### config.mk
export PLATFORM = ihp-sg13g2
export DESIGN_NAME = wb_burst_master
export DESIGN_NICKNAME = d
export VERILOG_FILES = /design/src/rtl/wb_burst_master.sv
export SDC_FILE = /design/constraint.sdc
export NUM_CORES = 1
export LEC_CHECK = 0
export BUFFER_PORTS_ARGS = -buffer_cell sg13g2_buf_4
export CORE_MARGIN = 22
export CORE_UTILIZATION = 30
export CTS_CLUSTER_DIAMETER = 200
export DETAILED_ROUTE_END_ITERATION = 7
export SYNTH_ARGS = -nofsm -noshare
export SYNTH_HDL_FRONTEND = slang
export SYNTH_SLANG_ARGS = --single-unit
### constraint.sdc
create_clock -name wb_clk_i -period 1.53 [get_ports wb_clk_i]
set_clock_uncertainty 0.15 [all_clocks]
set_input_delay 0.153 -clock wb_clk_i [delete_from_list [all_inputs] [get_ports wb_clk_i]]
set_output_delay 0.153 -clock wb_clk_i [all_outputs]
set_load 0.01 [all_outputs]
### src/rtl/wb_burst_master.sv
// -----------------------------------------------------------------------------
// wb_burst_master
//   Wishbone B4 classic/registered-feedback burst master. It accepts a command
//   (direction, start word address, burst length, byte enables) and runs that
//   many beats on the bus. Write data is pulled one word per beat from a
//   valid/ready stream. Read data is returned one word per beat with no
//   backpressure. Every output comes straight from a flop.
//
//   Optional feature macro: WB_BURST_MASTER_TIMEOUT_EN
//     When defined, a beat that waits TIMEOUT_CYCLES strobe cycles without an
//     ack aborts the command: done and err pulse together and the remaining
//     beats are discarded. When undefined, the master waits for ack forever
//     and err is always 0.
//
// Ports
//   wb_clk_i, wb_rst_i       clock, asynchronous active-low reset
//   cmd_valid/cmd_ready      command handshake
//   cmd_we, cmd_addr,        direction (1 = write), start word address,
//   cmd_bl, cmd_sel          beat count (0 means 1), byte enables
//   wr_valid/wr_ready,       write-data stream
//   wr_data
//   rd_valid, rd_data        read beat return
//   done, err                one-cycle completion pulse, err = timeout abort
//   wb_cyc_o ... wb_cti_o    Wishbone master outputs
//   wb_ack_i, wb_dat_i       Wishbone slave responses
// -----------------------------------------------------------------------------
module wb_burst_master #(
    parameter int DATA_WIDTH     = 32,
    parameter int ADDR_WIDTH     = 26,
    parameter int TIMEOUT_CYCLES = 255
) (
    input  logic                    wb_clk_i,
    input  logic                    wb_rst_i,
    input  logic                    cmd_valid,
    output logic                    cmd_ready,
    input  logic                    cmd_we,
    input  logic [ADDR_WIDTH-1:0]   cmd_addr,
    input  logic [7:0]              cmd_bl,
    input  logic [DATA_WIDTH/8-1:0] cmd_sel,
    input  logic                    wr_valid,
    output logic                    wr_ready,
    input  logic [DATA_WIDTH-1:0]   wr_data,
    output logic                    rd_valid,
    output logic [DATA_WIDTH-1:0]   rd_data,
    output logic                    done,
    output logic                    err,
    output logic                    wb_cyc_o,
    output logic                    wb_stb_o,
    output logic                    wb_we_o,
    output logic [ADDR_WIDTH-1:0]   wb_addr_o,
    output logic [DATA_WIDTH-1:0]   wb_dat_o,
    output logic [DATA_WIDTH/8-1:0] wb_sel_o,
    output logic [2:0]              wb_cti_o,
    input  logic                    wb_ack_i,
    input  logic [DATA_WIDTH-1:0]   wb_dat_i
);

    localparam int SEL_WIDTH = DATA_WIDTH / 8;

    typedef enum logic [1:0] {
        S_IDLE   = 2'd0,
        S_WFETCH = 2'd1,
        S_BUS    = 2'd2
    } state_t;

    // Cycle-type tag for a beat: classic for one-beat commands, incrementing
    // burst for non-final beats, end-of-burst for the last beat.
    function automatic logic [2:0] cti_for(input logic burst, input logic [7:0] beats_left);
        logic [2:0] cti;
        if (!burst) begin
            cti = 3'b000;
        end else if (beats_left == 8'd1) begin
            cti = 3'b111;
        end else begin
            cti = 3'b010;
        end
        return cti;
    endfunction

    state_t                  state_r, state_s;
    logic [7:0]              beats_r, beats_s;
    logic                    burst_r, burst_s;
    logic                    cmd_ready_r, cmd_ready_s;
    logic                    wr_ready_r, wr_ready_s;
    logic                    cyc_r, cyc_s;
    logic                    stb_r, stb_s;
    logic                    we_r, we_s;
    logic [ADDR_WIDTH-1:0]   addr_r, addr_s;
    logic [DATA_WIDTH-1:0]   dat_r, dat_s;
    logic [SEL_WIDTH-1:0]    sel_r, sel_s;
    logic [2:0]              cti_r, cti_s;
    logic                    rd_valid_r, rd_valid_s;
    logic [DATA_WIDTH-1:0]   rd_data_r, rd_data_s;
    logic                    done_r, done_s;
    logic                    err_r, err_s;
    logic                    ack_s;
    logic                    tmo_hit_s;

    // An ack only counts while this master is strobing.
    assign ack_s = wb_ack_i & stb_r;

`ifdef WB_BURST_MASTER_TIMEOUT_EN
    localparam int TMO_W = (TIMEOUT_CYCLES > 1) ? $clog2(TIMEOUT_CYCLES + 1) : 1;
    localparam logic [TMO_W-1:0] TMO_LAST = TMO_W'(TIMEOUT_CYCLES - 1);

    logic [TMO_W-1:0] tmo_cnt_r;

    // Counts strobe cycles of the current beat that went by without an ack.
    always_ff @(posedge wb_clk_i or negedge wb_rst_i) begin
        if (!wb_rst_i) begin
            tmo_cnt_r <= {TMO_W{1'b0}};
        end else if ((state_r == S_BUS) && stb_r && !wb_ack_i) begin
            tmo_cnt_r <= tmo_cnt_r + TMO_W'(1);
        end else begin
            tmo_cnt_r <= {TMO_W{1'b0}};
        end
    end

    // This strobe cycle is the last one allowed; abort unless acked now.
    assign tmo_hit_s = (state_r == S_BUS) && stb_r && !wb_ack_i && (tmo_cnt_r == TMO_LAST);
`else
    assign tmo_hit_s = 1'b0;
`endif

    // Next-state and next-output computation for every registered output.
    always_comb begin
        state_s    = state_r;
        beats_s    = beats_r;
        burst_s    = burst_r;
        cyc_s      = cyc_r;
        stb_s      = stb_r;
        we_s       = we_r;
        addr_s     = addr_r;
        dat_s      = dat_r;
        sel_s      = sel_r;
        cti_s      = cti_r;
        rd_valid_s = 1'b0;
        rd_data_s  = rd_data_r;
        done_s     = 1'b0;
        err_s      = 1'b0;

        case (state_r)
            S_IDLE: begin
                if (cmd_valid && cmd_ready_r) begin
                    beats_s = (cmd_bl == 8'd0) ? 8'd1 : cmd_bl;
                    burst_s = (cmd_bl > 8'd1);
                    we_s    = cmd_we;
                    addr_s  = cmd_addr;
                    sel_s   = cmd_sel;
                    cyc_s   = 1'b1;
                    cti_s   = cti_for(burst_s, beats_s);
                    if (cmd_we) begin
                        state_s = S_WFETCH;
                        stb_s   = 1'b0;
                    end else begin
                        state_s = S_BUS;
                        stb_s   = 1'b1;
                    end
                end else begin
                    state_s = S_IDLE;
                end
            end

            S_WFETCH: begin
                if (wr_valid && wr_ready_r) begin
                    dat_s   = wr_data;
                    stb_s   = 1'b1;
                    cti_s   = cti_for(burst_r, beats_r);
                    state_s = S_BUS;
                end else begin
                    stb_s   = 1'b0;
                end
            end

            S_BUS: begin
                if (tmo_hit_s) begin
                    cyc_s   = 1'b0;
                    stb_s   = 1'b0;
                    we_s    = 1'b0;
                    cti_s   = 3'b000;
                    done_s  = 1'b1;
                    err_s   = 1'b1;
                    state_s = S_IDLE;
                end else if (ack_s) begin
                    beats_s = beats_r - 8'd1;
                    addr_s  = addr_r + ADDR_WIDTH'(1);
                    if (!we_r) begin
                        rd_valid_s = 1'b1;
                        rd_data_s  = wb_dat_i;
                    end else begin
                        rd_valid_s = 1'b0;
                    end
                    if (beats_r == 8'd1) begin
                        cyc_s   = 1'b0;
                        stb_s   = 1'b0;
                        we_s    = 1'b0;
                        cti_s   = 3'b000;
                        done_s  = 1'b1;
                        state_s = S_IDLE;
                    end else if (we_r) begin
                        stb_s   = 1'b0;
                        state_s = S_WFETCH;
                    end else begin
                        cti_s   = cti_for(burst_r, beats_r - 8'd1);
                    end
                end else begin
                    state_s = S_BUS;
                end
            end

            default: begin
                cyc_s   = 1'b0;
                stb_s   = 1'b0;
                we_s    = 1'b0;
                state_s = S_IDLE;
            end
        endcase

        // Handshake readies follow the state being entered so they are
        // registered yet line up with that state.
        cmd_ready_s = (state_s == S_IDLE);
        wr_ready_s  = (state_s == S_WFETCH);
    end

    // State and output registers.
    always_ff @(posedge wb_clk_i or negedge wb_rst_i) begin
        if (!wb_rst_i) begin
            state_r     <= S_IDLE;
            beats_r     <= 8'd0;
            burst_r     <= 1'b0;
            cmd_ready_r <= 1'b0;
            wr_ready_r  <= 1'b0;
            cyc_r       <= 1'b0;
            stb_r       <= 1'b0;
            we_r        <= 1'b0;
            addr_r      <= {ADDR_WIDTH{1'b0}};
            dat_r       <= {DATA_WIDTH{1'b0}};
            sel_r       <= {SEL_WIDTH{1'b0}};
            cti_r       <= 3'b000;
            rd_valid_r  <= 1'b0;
            rd_data_r   <= {DATA_WIDTH{1'b0}};
            done_r      <= 1'b0;
            err_r       <= 1'b0;
        end else begin
            state_r     <= state_s;
            beats_r     <= beats_s;
            burst_r     <= burst_s;
            cmd_ready_r <= cmd_ready_s;
            wr_ready_r  <= wr_ready_s;
            cyc_r       <= cyc_s;
            stb_r       <= stb_s;
            we_r        <= we_s;
            addr_r      <= addr_s;
            dat_r       <= dat_s;
            sel_r       <= sel_s;
            cti_r       <= cti_s;
            rd_valid_r  <= rd_valid_s;
            rd_data_r   <= rd_data_s;
            done_r      <= done_s;
            err_r       <= err_s;
        end
    end

    assign cmd_ready = cmd_ready_r;
    assign wr_ready  = wr_ready_r;
    assign rd_valid  = rd_valid_r;
    assign rd_data   = rd_data_r;
    assign done      = done_r;
    assign err       = err_r;
    assign wb_cyc_o  = cyc_r;
    assign wb_stb_o  = stb_r;
    assign wb_we_o   = we_r;
    assign wb_addr_o = addr_r;
    assign wb_dat_o  = dat_r;
    assign wb_sel_o  = sel_r;
    assign wb_cti_o  = cti_r;

endmodule

==> flow_summary.rst, run 1 <==
.. list-table::
   :header-rows: 1

   * - Metric
     - Value
   * - Net count after synthesis
     - 602
   * - DPL Wire Length
     - 20830 um
   * - Pin count of the biggest net entering global routing
     - 17
   * - Reg2Reg Depth
     - 6
   * - Post-synthesis instance area
     - 9700 sq um
   * - Library cell with the highest instance count after synthesis
     - dfrbpq_1
   * - Number of max-capacitance violations reported
     - 0
   * - CTS Buffer Depth
     - 3
   * - Fraction of the core area covered by cells at the end of the flow
     - 51.61%
   * - Most common flop cell mapped by yosys
     - dfrbpq_1
   * - Number of placement rows
     - 47
   * - Total global routing track utilization
     - 7.647%
   * - Hold Path Depth
     - 4
   * - Leak
     - 1135 nW
   * - Power Dens Cells
     - 528.9 nW/um^2
   * - 1st-iter DRT viols
     - 225
   * - Instance count on the critical path
     - 6
   * - Path class of the lowest-slack min-delay path
     - in2reg
   * - Total grt overflow
     - 0
   * - Final Total Pwr
     - 0.008706 W
   * - Number of failing setup endpoints in the final timing report
     - 0
   * - Worst max-slew margin expressed relative to the limit
     - 89.24%
   * - Stage delay of the slowest cell on the critical path
     - 240 ps
   * - Cell Count, Final, Fillers Out
     - 924
   * - CP bufs+invs
     - 2
   * - Area enclosed by the die boundary
     - 50090 sq um
   * - Vias in the first global route
     - 5713
   * - Final hold vios
     - 0
   * - FMAX
     - 685.7 MHz
   * - Largest cells by area after synthesis
     - dfrbpq_1 (57%), mux2_1 (13%), o21ai_1 (4.6%)
   * - Number of placed instances, taps included
     - 746
   * - Highest fanout seen on the critical path
     - 8
   * - Class of the most critical setup path
     - reg2reg
   * - Overall die width
     - 223.8 um
   * - Worst path arrival time
     - 1550 ps
   * - Total via count after detailed routing
     - 5242
   * - Final Routed Wirelength
     - 28800 um
   * - Final max-slew violation count
     - 0
   * - Number of warning messages in the yosys log
     - 1
   * - Max VDD drop
     - 7.798 mV
   * - Net count, final
     - 1019
   * - Top cell type's share of synthesized area
     - 57.07%
   * - Fraction of layout instances using a drive strength above 1
     - 30.63%
   * - Deepest level of the CTS H-tree
     - 5
   * - Clock slew seen by the registers of the worst setup and hold paths
     - 30 ps
   * - Sequential cell area fraction in the yosys report
     - 57.07%
   * - Post-route cell area
     - 16460 sq um
   * - Syn Area/Cell
     - 19.64 sq um
   * - CTS Sinks
     - 113
   * - Leading cell types by count after synthesis
     - dfrbpq_1 (113), mux2_1 (70), o21ai_1 (49)
   * - Core Footprint
     - 31890 sq um
   * - Type of destination of the critical path
     - register
   * - Average vias per placed instance
     - 5.673
   * - Number of buffers added on ports
     - 211
   * - Ant diodes
     - 0
   * - Run status
     - finished, violations left
   * - Count of unresolved DRC violations after routing
     - 0
   * - Worst Setup Start Kind
     - register
   * - Cell class contributing the biggest share of worst-path delay
     - compound AO/OA/AOI/OAI gates
   * - Wire length of the first global-routing pass
     - 43140 um
   * - Routed wirelength normalized by instance count
     - 31.17 um
   * - Failing checks
     - fanout limit
   * - Min Tclk post-route
     - 1458 ps
   * - Gate count of the mapped netlist
     - 494
   * - Cells along the critical path
     - nand3b_1 -> buf_1 -> a21o_1 -> buf_1 -> a21oi_1 -> a21o_1
   * - Share of the clock period used by the worst path
     - 95.31%
   * - Max-fanout violation count
     - 1
   * - Residual antenna-violating net count after detailed routing
     - 0
   * - Clock buffers created by TritonCTS
     - 49
   * - Worst-path cell with the longest stage delay
     - dfrbpq_1
   * - Slew at the pin closest to its max-slew limit
     - 269.8 ps
   * - Final weighted congestion of routability-driven global placement
     - 0.5916
   * - TritonRoute pass-1 iters
     - 4
   * - Largest area contributor in the synthesized netlist
     - dfrbpq_1
   * - Antenna violations before repair
     - 0
   * - Post-synthesis to final-layout area growth
     - 69.70%
   * - CTS tree
     - done
   * - Number of flip-flops and latches in the synthesized netlist
     - 113
   * - Die Height
     - 223.8 um
   * - Distinct cells, synth
     - 31
   * - Placed cell areas
     - 13070 sq um
   * - Cell at the root of the clock tree
     - buf_8
   * - Initial Util
     - 30.41%
   * - Top-Level Pins
     - 213
   * - Critical path data required time
     - 1630 ps
   * - Clock network latency to the later pin of the worst-skew pair
     - 360 ps
   * - Number of well taps
     - 0
## worst register-to-register path, stage by stage, from the launching register on
cell	delay [ps]
dfrbpq_1	240
nand3b_1	200
buf_1	110
a21o_1	240
buf_1	190
a21oi_1	120
a21o_1	100
## kinds of logic (layout without fill, tap and decap cells)
group                  after synthesis  after routing  synth area share [%]
and+or+nand+nor                    148            148                 14.16
DFF                                113            113                 57.07
AOI/OAI and AO/OA                  105            105                 11.00
muxes                               70             70                 13.09
buffers and inverters               57            487                 4.602
other                                1              1               0.07483
## flip-flops by register name (all words and copies together), names as in the netlist
signal,count
rd_data,32
wb_dat_o,32
wb_addr_o,26
beats_r,8
wb_sel_o,4
wb_cti_o,2
burst_r,1
cmd_ready,1
done,1
rd_valid,1
state_r,1
wb_cyc_o,1
wb_stb_o,1
wb_we_o,1
wr_ready,1
## path summary, 6_finish.rpt
kind / start / slack, ps / endpoint
worst max-delay path: state_r[1]$_DFF_PN0_ / 70 / beats_r[6]$_DFFE_PN0P_
worst min-delay path: wb_ack_i / 8 / wr_ready$_DFF_PN0_
worst min register to register: wb_addr_o[9]$_DFFE_PN0P_ / 150 / wb_addr_o[9]$_DFFE_PN0P_
worst max register to register: state_r[1]$_DFF_PN0_ / 70 / beats_r[6]$_DFFE_PN0P_
min in group asynchronous: wb_rst_i / 240 / wb_addr_o[6]$_DFFE_PN0P_
max in group asynchronous: wb_rst_i / 510 / wb_addr_o[19]$_DFFE_PN0P_
## stage by stage
stage | hold slack, ps | worst slack, ps | setup TNS [ps]
2_1_floorplan | 100.0 | 97.37 | 0
3_3_place_gp | 148.6 | 59.98 | 0
3_5_place_dp | 145.7 | 39.93 | 0
4_1_cts | 11.81 | 29.80 | 0
5_1_grt | 20.15 | -5.439 | -7.390
6_report | 7.580 | 71.72 | 0
## placed cells by master (no fill, tap or decap), drive strengths merged, types with 18 or more instances in the layout
cell,Yosys,final
buf,42,350
mux2,70,70
nor2,35,35
inv,15,30
dlygate4sd3,0,107
nand3,18,18
o21ai,49,49
dfrbpq,113,113
nand2,24,24
a21oi,25,25
## metal layers
metal / global-route usage (%) / routed length (um) / vias to the layer above
Metal1: - / - / 2714
Metal5: 0 / 0 / -
Metal4: 0.05233 / 367 / 0
Metal3: 12.62 / 13460 / 63
Metal2: 18.55 / 14980 / 2465
## timing repair
action / in CTS / in global routing
setup buffers: 0 / 7
setup endpoints to repair: 0 / 6
hold buffers: 107 / 0
resized for setup: 0 / 2
hold endpoints to repair: 109 / 0
## report_power, final
| part | switching, W | internal [W] |
|---|---|---|
| Clock | 0.00123 | 0.00312 |
| Combinational | 0.000111 | 0.000284 |
| Sequential | 0.0000000570 | 0.00396 |
| Total | 0.00134 | 0.00737 |
## layout make-up
class                   instances  area (sq um)
fillers                      1714         15430
inverters                      15         81.65
multi-input cells             323          3716
clock inverters                15         81.65
tie cells                       1         7.258
repair buffers                408          5534
flip-flops and latches        113          5536
clock buffers                  49          1504
(Power assumes the default switching activity.)
==> run 2: changes to the inputs <==
--- a/config.mk
+++ b/config.mk
@@ -10,6 +10,8 @@
 export CORE_UTILIZATION = 30
 export CTS_CLUSTER_DIAMETER = 200
 export DETAILED_ROUTE_END_ITERATION = 7
+export SETUP_SLACK_MARGIN = 0.4
+export SLEW_MARGIN = 25
 export SYNTH_ARGS = -nofsm -noshare
 export SYNTH_HDL_FRONTEND = slang
 export SYNTH_SLANG_ARGS = --single-unit
==> flow_summary.rst, run 2 (same netlist as run 1, synthesis figures left out) <==
.. list-table::
   :header-rows: 1

   * - Metric
     - Value
   * - Worst path arrival time
     - 1480 ps (-70 ps)
   * - Wire length of the first global-routing pass
     - 43530 um (+0.90%)
   * - Max-fanout violation count
     - 1 (unchanged)
   * - Fin Hold WS
     - 23.16 ps (+15.58 ps)
   * - Final Routed Wirelength
     - 30050 um (+4.3%)
   * - Total via count after detailed routing
     - 5580 (+6.4%)
   * - Setup repair after global routing missed its margin
     - true
   * - Pin count of the biggest net entering global routing
     - 17 (unchanged)
   * - End of the worst register-to-register path
     - wb_addr_o[17]$_DFFE_PN0P_
   * - FMAX
     - 702.6 MHz (+2.5%)
   * - Area enclosed by the die boundary
     - 50090 sq um (unchanged)
   * - Slew at the pin closest to its max-slew limit
     - 255.8 ps (-14.00 ps)
   * - Top-Level Pins
     - 213 (unchanged)
   * - Final weighted congestion of routability-driven global placement
     - 0.5954 (+0.64%)
   * - CTS tree
     - done
   * - Most frequent cells in the layout
     - buf_4 (216), dlygate4sd3_1 (105), dfrbpq_1 (96)
   * - Average vias per placed instance
     - 5.558 (-2.0%)
   * - Clock slew seen by the registers of the worst setup and hold paths
     - 20 ps (about the same)
   * - Post-route setup slack
     - 106.8 ps (+35.06 ps)
   * - Clock network latency to the later pin of the worst-skew pair
     - 370 ps (about the same)
   * - Register area
     - 5567 sq um (+0.56%)
   * - Number of placement rows
     - 47 (unchanged)
   * - Min Tclk post-route
     - 1423 ps (-35.06 ps)
   * - CTS Buffer Depth
     - 3 (unchanged)
   * - Number of filler cells placed in the layout
     - 1555 (-9.3%)
   * - Hold path endpoint
     - wr_ready$_DFF_PN0_
   * - Post-Place Worst Slack
     - 110.3 ps (+70.33 ps)
   * - Leak
     - 1076 nW (-5.2%)
   * - Path class of the lowest-slack min-delay path
     - in2reg
   * - Worst Setup Start Kind
     - register
   * - Run status
     - finished, violations left
   * - Final Total Pwr
     - 0.008722 W (+0.19%)
   * - Clock buffers created by TritonCTS
     - 49 (unchanged)
   * - Overall die width
     - 223.8 um (unchanged)
   * - Post-synthesis to final-layout area growth
     - 89.75%
   * - Ant diodes
     - 0 (unchanged)
   * - Total grt overflow
     - 0 (unchanged)
   * - Commonest non-fill, non-tap cell in the layout
     - buf_4
   * - CTS Sinks
     - 113 (unchanged)
   * - Number of max-capacitance violations reported
     - 0 (unchanged)
   * - Metal3 layer usage reported by global route
     - 12.44% (-0.18 points)
   * - Die Height
     - 223.8 um (unchanged)
   * - TNS Setup
     - 0 ps (unchanged)
   * - Count of unresolved DRC violations after routing
     - 0 (unchanged)
   * - Post-route cell area
     - 18410 sq um (+12%)
   * - Share of the clock period used by the worst path
     - 93.02% (-2.3 points)
   * - Number of buffers added on ports
     - 211 (unchanged)
   * - Residual antenna-violating net count after detailed routing
     - 0 (unchanged)
   * - Core Footprint
     - 31890 sq um (unchanged)
   * - Placed cell areas
     - 13110 sq um (+0.33%)
   * - Class of the most critical setup path
     - reg2reg
   * - Hold path startpoint
     - wb_ack_i
   * - Metal4 Usage GRT
     - 0.09594% (+0.044 points)
   * - Cell at the root of the clock tree
     - buf_8
   * - Number of failing setup endpoints in the final timing report
     - 0 (unchanged)
   * - Initial Util
     - 30.41% (unchanged)
   * - Type of destination of the critical path
     - register
   * - R2r startpoint
     - wb_addr_o[10]$_DFFE_PN0P_
   * - Fraction of layout instances using a drive strength above 1
     - 39.34% (+8.7 points)
   * - Vias in the first global route
     - 5790 (+1.3%)
   * - Max VDD drop
     - 8.698 mV (+12%)
   * - Net count, final
     - 1098 (+7.8%)
   * - Failing checks
     - fanout limit
   * - Routed wirelength normalized by instance count
     - 29.93 um (-4.0%)
   * - DPL Wire Length
     - 20710 um (-0.60%)
   * - Critical path data required time
     - 1590 ps (-40 ps)
   * - Final hold vios
     - 0 (unchanged)
   * - Setup slack, reg-to-reg
     - 110 ps (+40 ps)
   * - Reg2Reg Depth
     - 6 (unchanged)
   * - Total global routing track utilization
     - 7.721% (+0.075 points)
   * - Power Dens Cells
     - 473.9 nW/um^2 (-10%)
   * - Hold Path Depth
     - 4 (unchanged)
   * - Worst max-slew margin expressed relative to the limit
     - 89.80% (+0.56 points)
   * - TritonRoute pass-1 iters
     - 4 (unchanged)
   * - GRT busiest layer
     - Metal2
   * - Final max-slew violation count
     - 0 (unchanged)
   * - Number of well taps
     - 0 (unchanged)
   * - Area of combinational cells with multiple inputs
     - 3857 sq um (+3.8%)
   * - Highest fanout seen on the critical path
     - 7 (-1)
   * - Global Route Metal2 Usage
     - 19.08% (+0.53 points)
   * - Antenna violations before repair
     - 0 (unchanged)
   * - 1st-iter DRT viols
     - 334 (+48%)
   * - Deepest level of the CTS H-tree
     - 5 (unchanged)
==> run 2: changes by cell type in the layout (fill, tap and decap cells not counted), sizes merged <==
cell and change:
buf +82, dlygate4sd3 -2
==> run 2: layout make-up <==
class,instances,area share (%)
clock buffer,50,8.212
clock inverter,15,0.4436
inverter,15,0.5126
multi-input combinational,323,20.96
sequential,113,30.24
tie,1,0.03943
timing repair buffer,487,39.59
==> run 2: worst max-delay path by stage <==
stage	startpoint	to	slack (ps)	depth (start not counted)
final	wb_addr_o[10]$_DFFE_PN0P_	wb_addr_o[17]$_DFFE_PN0P_	110	6
after global routing	wb_addr_o[10]$_DFFE_PN0P_	wb_addr_o[17]$_DFFE_PN0P_	80	6
after CTS	wb_addr_o[6]$_DFFE_PN0P_	wb_addr_o[21]$_DFFE_PN0P_	200	6
after detailed placement	wb_addr_o[13]$_DFFE_PN0P_	wb_addr_o[21]$_DFFE_PN0P_	110	6
after global placement	wb_addr_o[0]$_DFFE_PN0P_	wb_addr_o[21]$_DFFE_PN0P_	140	6
after floorplan	wb_addr_o[0]$_DFFE_PN0P_	wb_addr_o[20]$_DFFE_PN0P_	120	9
==> run 2: layer usage <==
layer	share of wire (%)	routed length, um
Metal5	0.037	11
Metal4	2.9	885
Metal3	44	13140
Metal2	53	16010
==> run 2: report_power, final <==
part | total, W | switching (W) | internal (W)
combinational | 0.000390 | 0.000107 | 0.000283
clock | 0.00437 | 0.00124 | 0.00313
sequential | 0.00396 | 0.0000000512 | 0.00396
total | 0.00872 | 0.00135 | 0.00737
==> run 2: what timing repair did <==
action                                 CTS  global route
resized for setup                      108            61
setup buffers                           68            26
pin swaps                               41            27
endpoints found under the hold margin  115             0
hold buffers                           105             0
setup endpoints to repair              110           118
==> run 2: worst max-delay path: stages (launching register included) <==
cell and delay [ps]:
dfrbpq_1 180, nand4_1 160, or4_1 300, nor2_2 160, buf_1 110, o21ai_1 60, a221oi_1 160
==> run 2: per-stage QoR <==
stage,utilization (%),cells
2_1_floorplan,-,494
3_3_place_gp,41.11,740
3_5_place_dp,41.11,740
4_1_cts,55.54,978
5_1_grt,57.71,1004
6_report,57.71,1004
==> run 3: changes to the inputs <==
==> constraint.sdc (replaced) <==
create_clock -name wb_clk_i -period 1.53 [get_ports wb_clk_i]
set_clock_uncertainty 0.15 [all_clocks]
set_input_delay 0.153 -clock wb_clk_i [delete_from_list [all_inputs] [get_ports wb_clk_i]]
set_output_delay 0.153 -clock wb_clk_i [all_outputs]
set_load 0.05 [all_outputs]
==> flow_summary.rst, run 3 (same netlist as run 1, synthesis figures left out) <==
.. list-table::
   :header-rows: 1

   * - Metric
     - Value
   * - Commonest non-fill, non-tap cell in the layout
     - buf_4
   * - Max-fanout violation count
     - 1 (unchanged)
   * - Average vias per placed instance
     - 5.582 (+0.44%)
   * - Placed cell areas
     - 13110 sq um (about the same)
   * - Final Routed Wirelength
     - 31080 um (+3.4%)
   * - Final Total Pwr
     - 0.008713 W (-0.10%)
   * - Path class of the lowest-slack min-delay path
     - in2reg
   * - Final weighted congestion of routability-driven global placement
     - 0.6043 (+1.5%)
   * - Post-route cell area
     - 18110 sq um (-1.6%)
   * - Number of placement rows
     - 47 (unchanged)
   * - 1st-iter DRT viols
     - 208 (-38%)
   * - DPL Wire Length
     - 20420 um (-1.4%)
   * - Worst Setup Start Kind
     - register
   * - Routed wl Metal3
     - 14520 um (+10%)
   * - FMAX
     - 729.1 MHz (+3.8%)
   * - CTS Buffer Depth
     - 3 (unchanged)
   * - Area enclosed by the die boundary
     - 50090 sq um (unchanged)
   * - Highest fanout seen on the critical path
     - 5 (-2)
   * - Leak
     - 1084 nW (+0.80%)
   * - Clock slew seen by the registers of the worst setup and hold paths
     - 20 ps (about the same)
   * - Most frequent cells in the layout
     - buf_4 (204), dlygate4sd3_1 (105), dfrbpq_1 (90)
   * - Fin Hold WS
     - 14.55 ps (-8.608 ps)
   * - Metal2 routed wirelength after detailed routing
     - 15910 um (-0.64%)
   * - Post-synthesis to final-layout area growth
     - 86.70%
   * - Min Tclk post-route
     - 1372 ps (-51.71 ps)
   * - Die Height
     - 223.8 um (unchanged)
   * - Clock buffers created by TritonCTS
     - 49 (unchanged)
   * - Number of well taps
     - 0 (unchanged)
   * - Ant diodes
     - 0 (unchanged)
   * - Setup repair after global routing missed its margin
     - true
   * - Number of max-capacitance violations reported
     - 0 (unchanged)
   * - Metal4 layer wire length in the routed design
     - 654 um (-26%)
   * - Max VDD drop
     - 12.13 mV (+39%)
   * - Core Footprint
     - 31890 sq um (unchanged)
   * - Count of unresolved DRC violations after routing
     - 0 (unchanged)
   * - Fraction of layout instances using a drive strength above 1
     - 39.96% (+0.62 points)
   * - Worst path arrival time
     - 1440 ps (-40 ps)
   * - Slew at the pin closest to its max-slew limit
     - 250.9 ps (-4.966 ps)
   * - Run status
     - finished, violations left
   * - Power Dens Cells
     - 481.1 nW/um^2 (+1.5%)
   * - Deepest level of the CTS H-tree
     - 5 (unchanged)
   * - Number of buffers added on ports
     - 211 (unchanged)
   * - Fraction of the core area covered by cells at the end of the flow
     - 56.78% (-0.93 points)
   * - Type of destination of the critical path
     - register
   * - Total via count after detailed routing
     - 5476 (-1.9%)
   * - Wire length of the first global-routing pass
     - 45300 um (+4.1%)
   * - Overall die width
     - 223.8 um (unchanged)
   * - Pin count of the biggest net entering global routing
     - 17 (unchanged)
   * - Routed wirelength normalized by instance count
     - 31.69 um (+5.9%)
   * - Top-Level Pins
     - 213 (unchanged)
   * - Vias in the first global route
     - 5846 (+0.97%)
   * - CTS tree
     - done
   * - CP startpoint
     - wb_addr_o[4]$_DFFE_PN0P_
   * - Residual antenna-violating net count after detailed routing
     - 0 (unchanged)
   * - Initial Util
     - 30.41% (unchanged)
   * - Clock network latency to the later pin of the worst-skew pair
     - 360 ps (about the same)
   * - Total grt overflow
     - 0 (unchanged)
   * - Final hold vios
     - 0 (unchanged)
   * - Worst max-slew margin expressed relative to the limit
     - 89.99% (+0.20 points)
   * - Total global routing track utilization
     - 8.000% (+0.28 points)
   * - Share of the clock period used by the worst path
     - 89.64% (-3.4 points)
   * - Class of the most critical setup path
     - reg2reg
   * - TritonRoute pass-1 iters
     - 5 (+1)
   * - Hold path startpoint
     - wb_ack_i
   * - R2r startpoint
     - wb_addr_o[4]$_DFFE_PN0P_
   * - Cell at the root of the clock tree
     - buf_8
   * - TNS Setup
     - 0 ps (unchanged)
   * - Number of failing setup endpoints in the final timing report
     - 0 (unchanged)
   * - Antenna violations before repair
     - 0 (unchanged)
   * - Final max-slew violation count
     - 0 (unchanged)
   * - Critical path data required time
     - 1600 ps (about the same)
   * - Failing checks
     - fanout limit
   * - Net count, final
     - 1076 (-2.0%)
   * - CTS Sinks
     - 113 (unchanged)
[run 3: changes by cell type in the layout (fill, tap and decap cells not counted), sizes merged]
| cell | delta |
|---|---|
| buf | -23 |
[run 3: critical path, cell delays in order (launching register included)]
cell	delay [ps]
dfrbpq_2	180
nand4_1	160
or4_1	270
nor2_2	140
buf_2	120
nand3_1	80
a221oi_1	140
[run 3: final timing paths]
path	endpoint	slack (ps)	cells past startpoint
setup / recovery	wb_addr_o[19]$_DFFE_PN0P_	160	6
hold / removal	wr_ready$_DFF_PN0_	10	4
setup reg to reg	wb_addr_o[19]$_DFFE_PN0P_	160	6
hold reg to reg	wb_addr_o[9]$_DFFE_PN0P_	150	2
max in group asynchronous	wb_addr_o[2]$_DFFE_PN0P_	500	4
min in group asynchronous	wb_dat_o[6]$_DFFE_PN0P_	250	2
[run 3: repair_timing]
| action | 4_1_cts | 5_1_grt |
|---|---|---|
| hold endpoints to repair | 111 | 0 |
| setup endpoints to repair | 115 | 110 |
| hold buffers | 105 | 0 |
| resized for setup | 82 | 58 |
| pin swaps | 34 | 23 |
| setup buffers | 56 | 21 |
[run 3: where the power goes]
| part | internal (W) | switching, W | total [W] |
|---|---|---|---|
| logic | 0.000284 | 0.000115 | 0.000399 |
| registers | 0.00396 | 0.0000000507 | 0.00396 |
| clock network | 0.00312 | 0.00123 | 0.00435 |
[run 3: final cells by class]
type	instances	area, sq um
inverter	15	87.09
clock inverter	15	81.65
tie	1	7.258
fill	1573	13780
timing repair buffer	465	7009
clock buffer	49	1504
multi-input combinational	323	3843
sequential	113	5577
[run 3: layer usage]
layer,share of wire [%],global-route usage (%)
Metal5,0,0
Metal4,2.1,0.1047
Metal3,47,13.30
Metal2,51,19.24
[run 3: per-stage QoR]
step	setup WS, ps	std cells
after floorplan	35.85	494
after global placement	31.50	735
after detailed placement	3.572	735
after CTS	159.8	960
after global routing	94.12	981
final	158.5	981
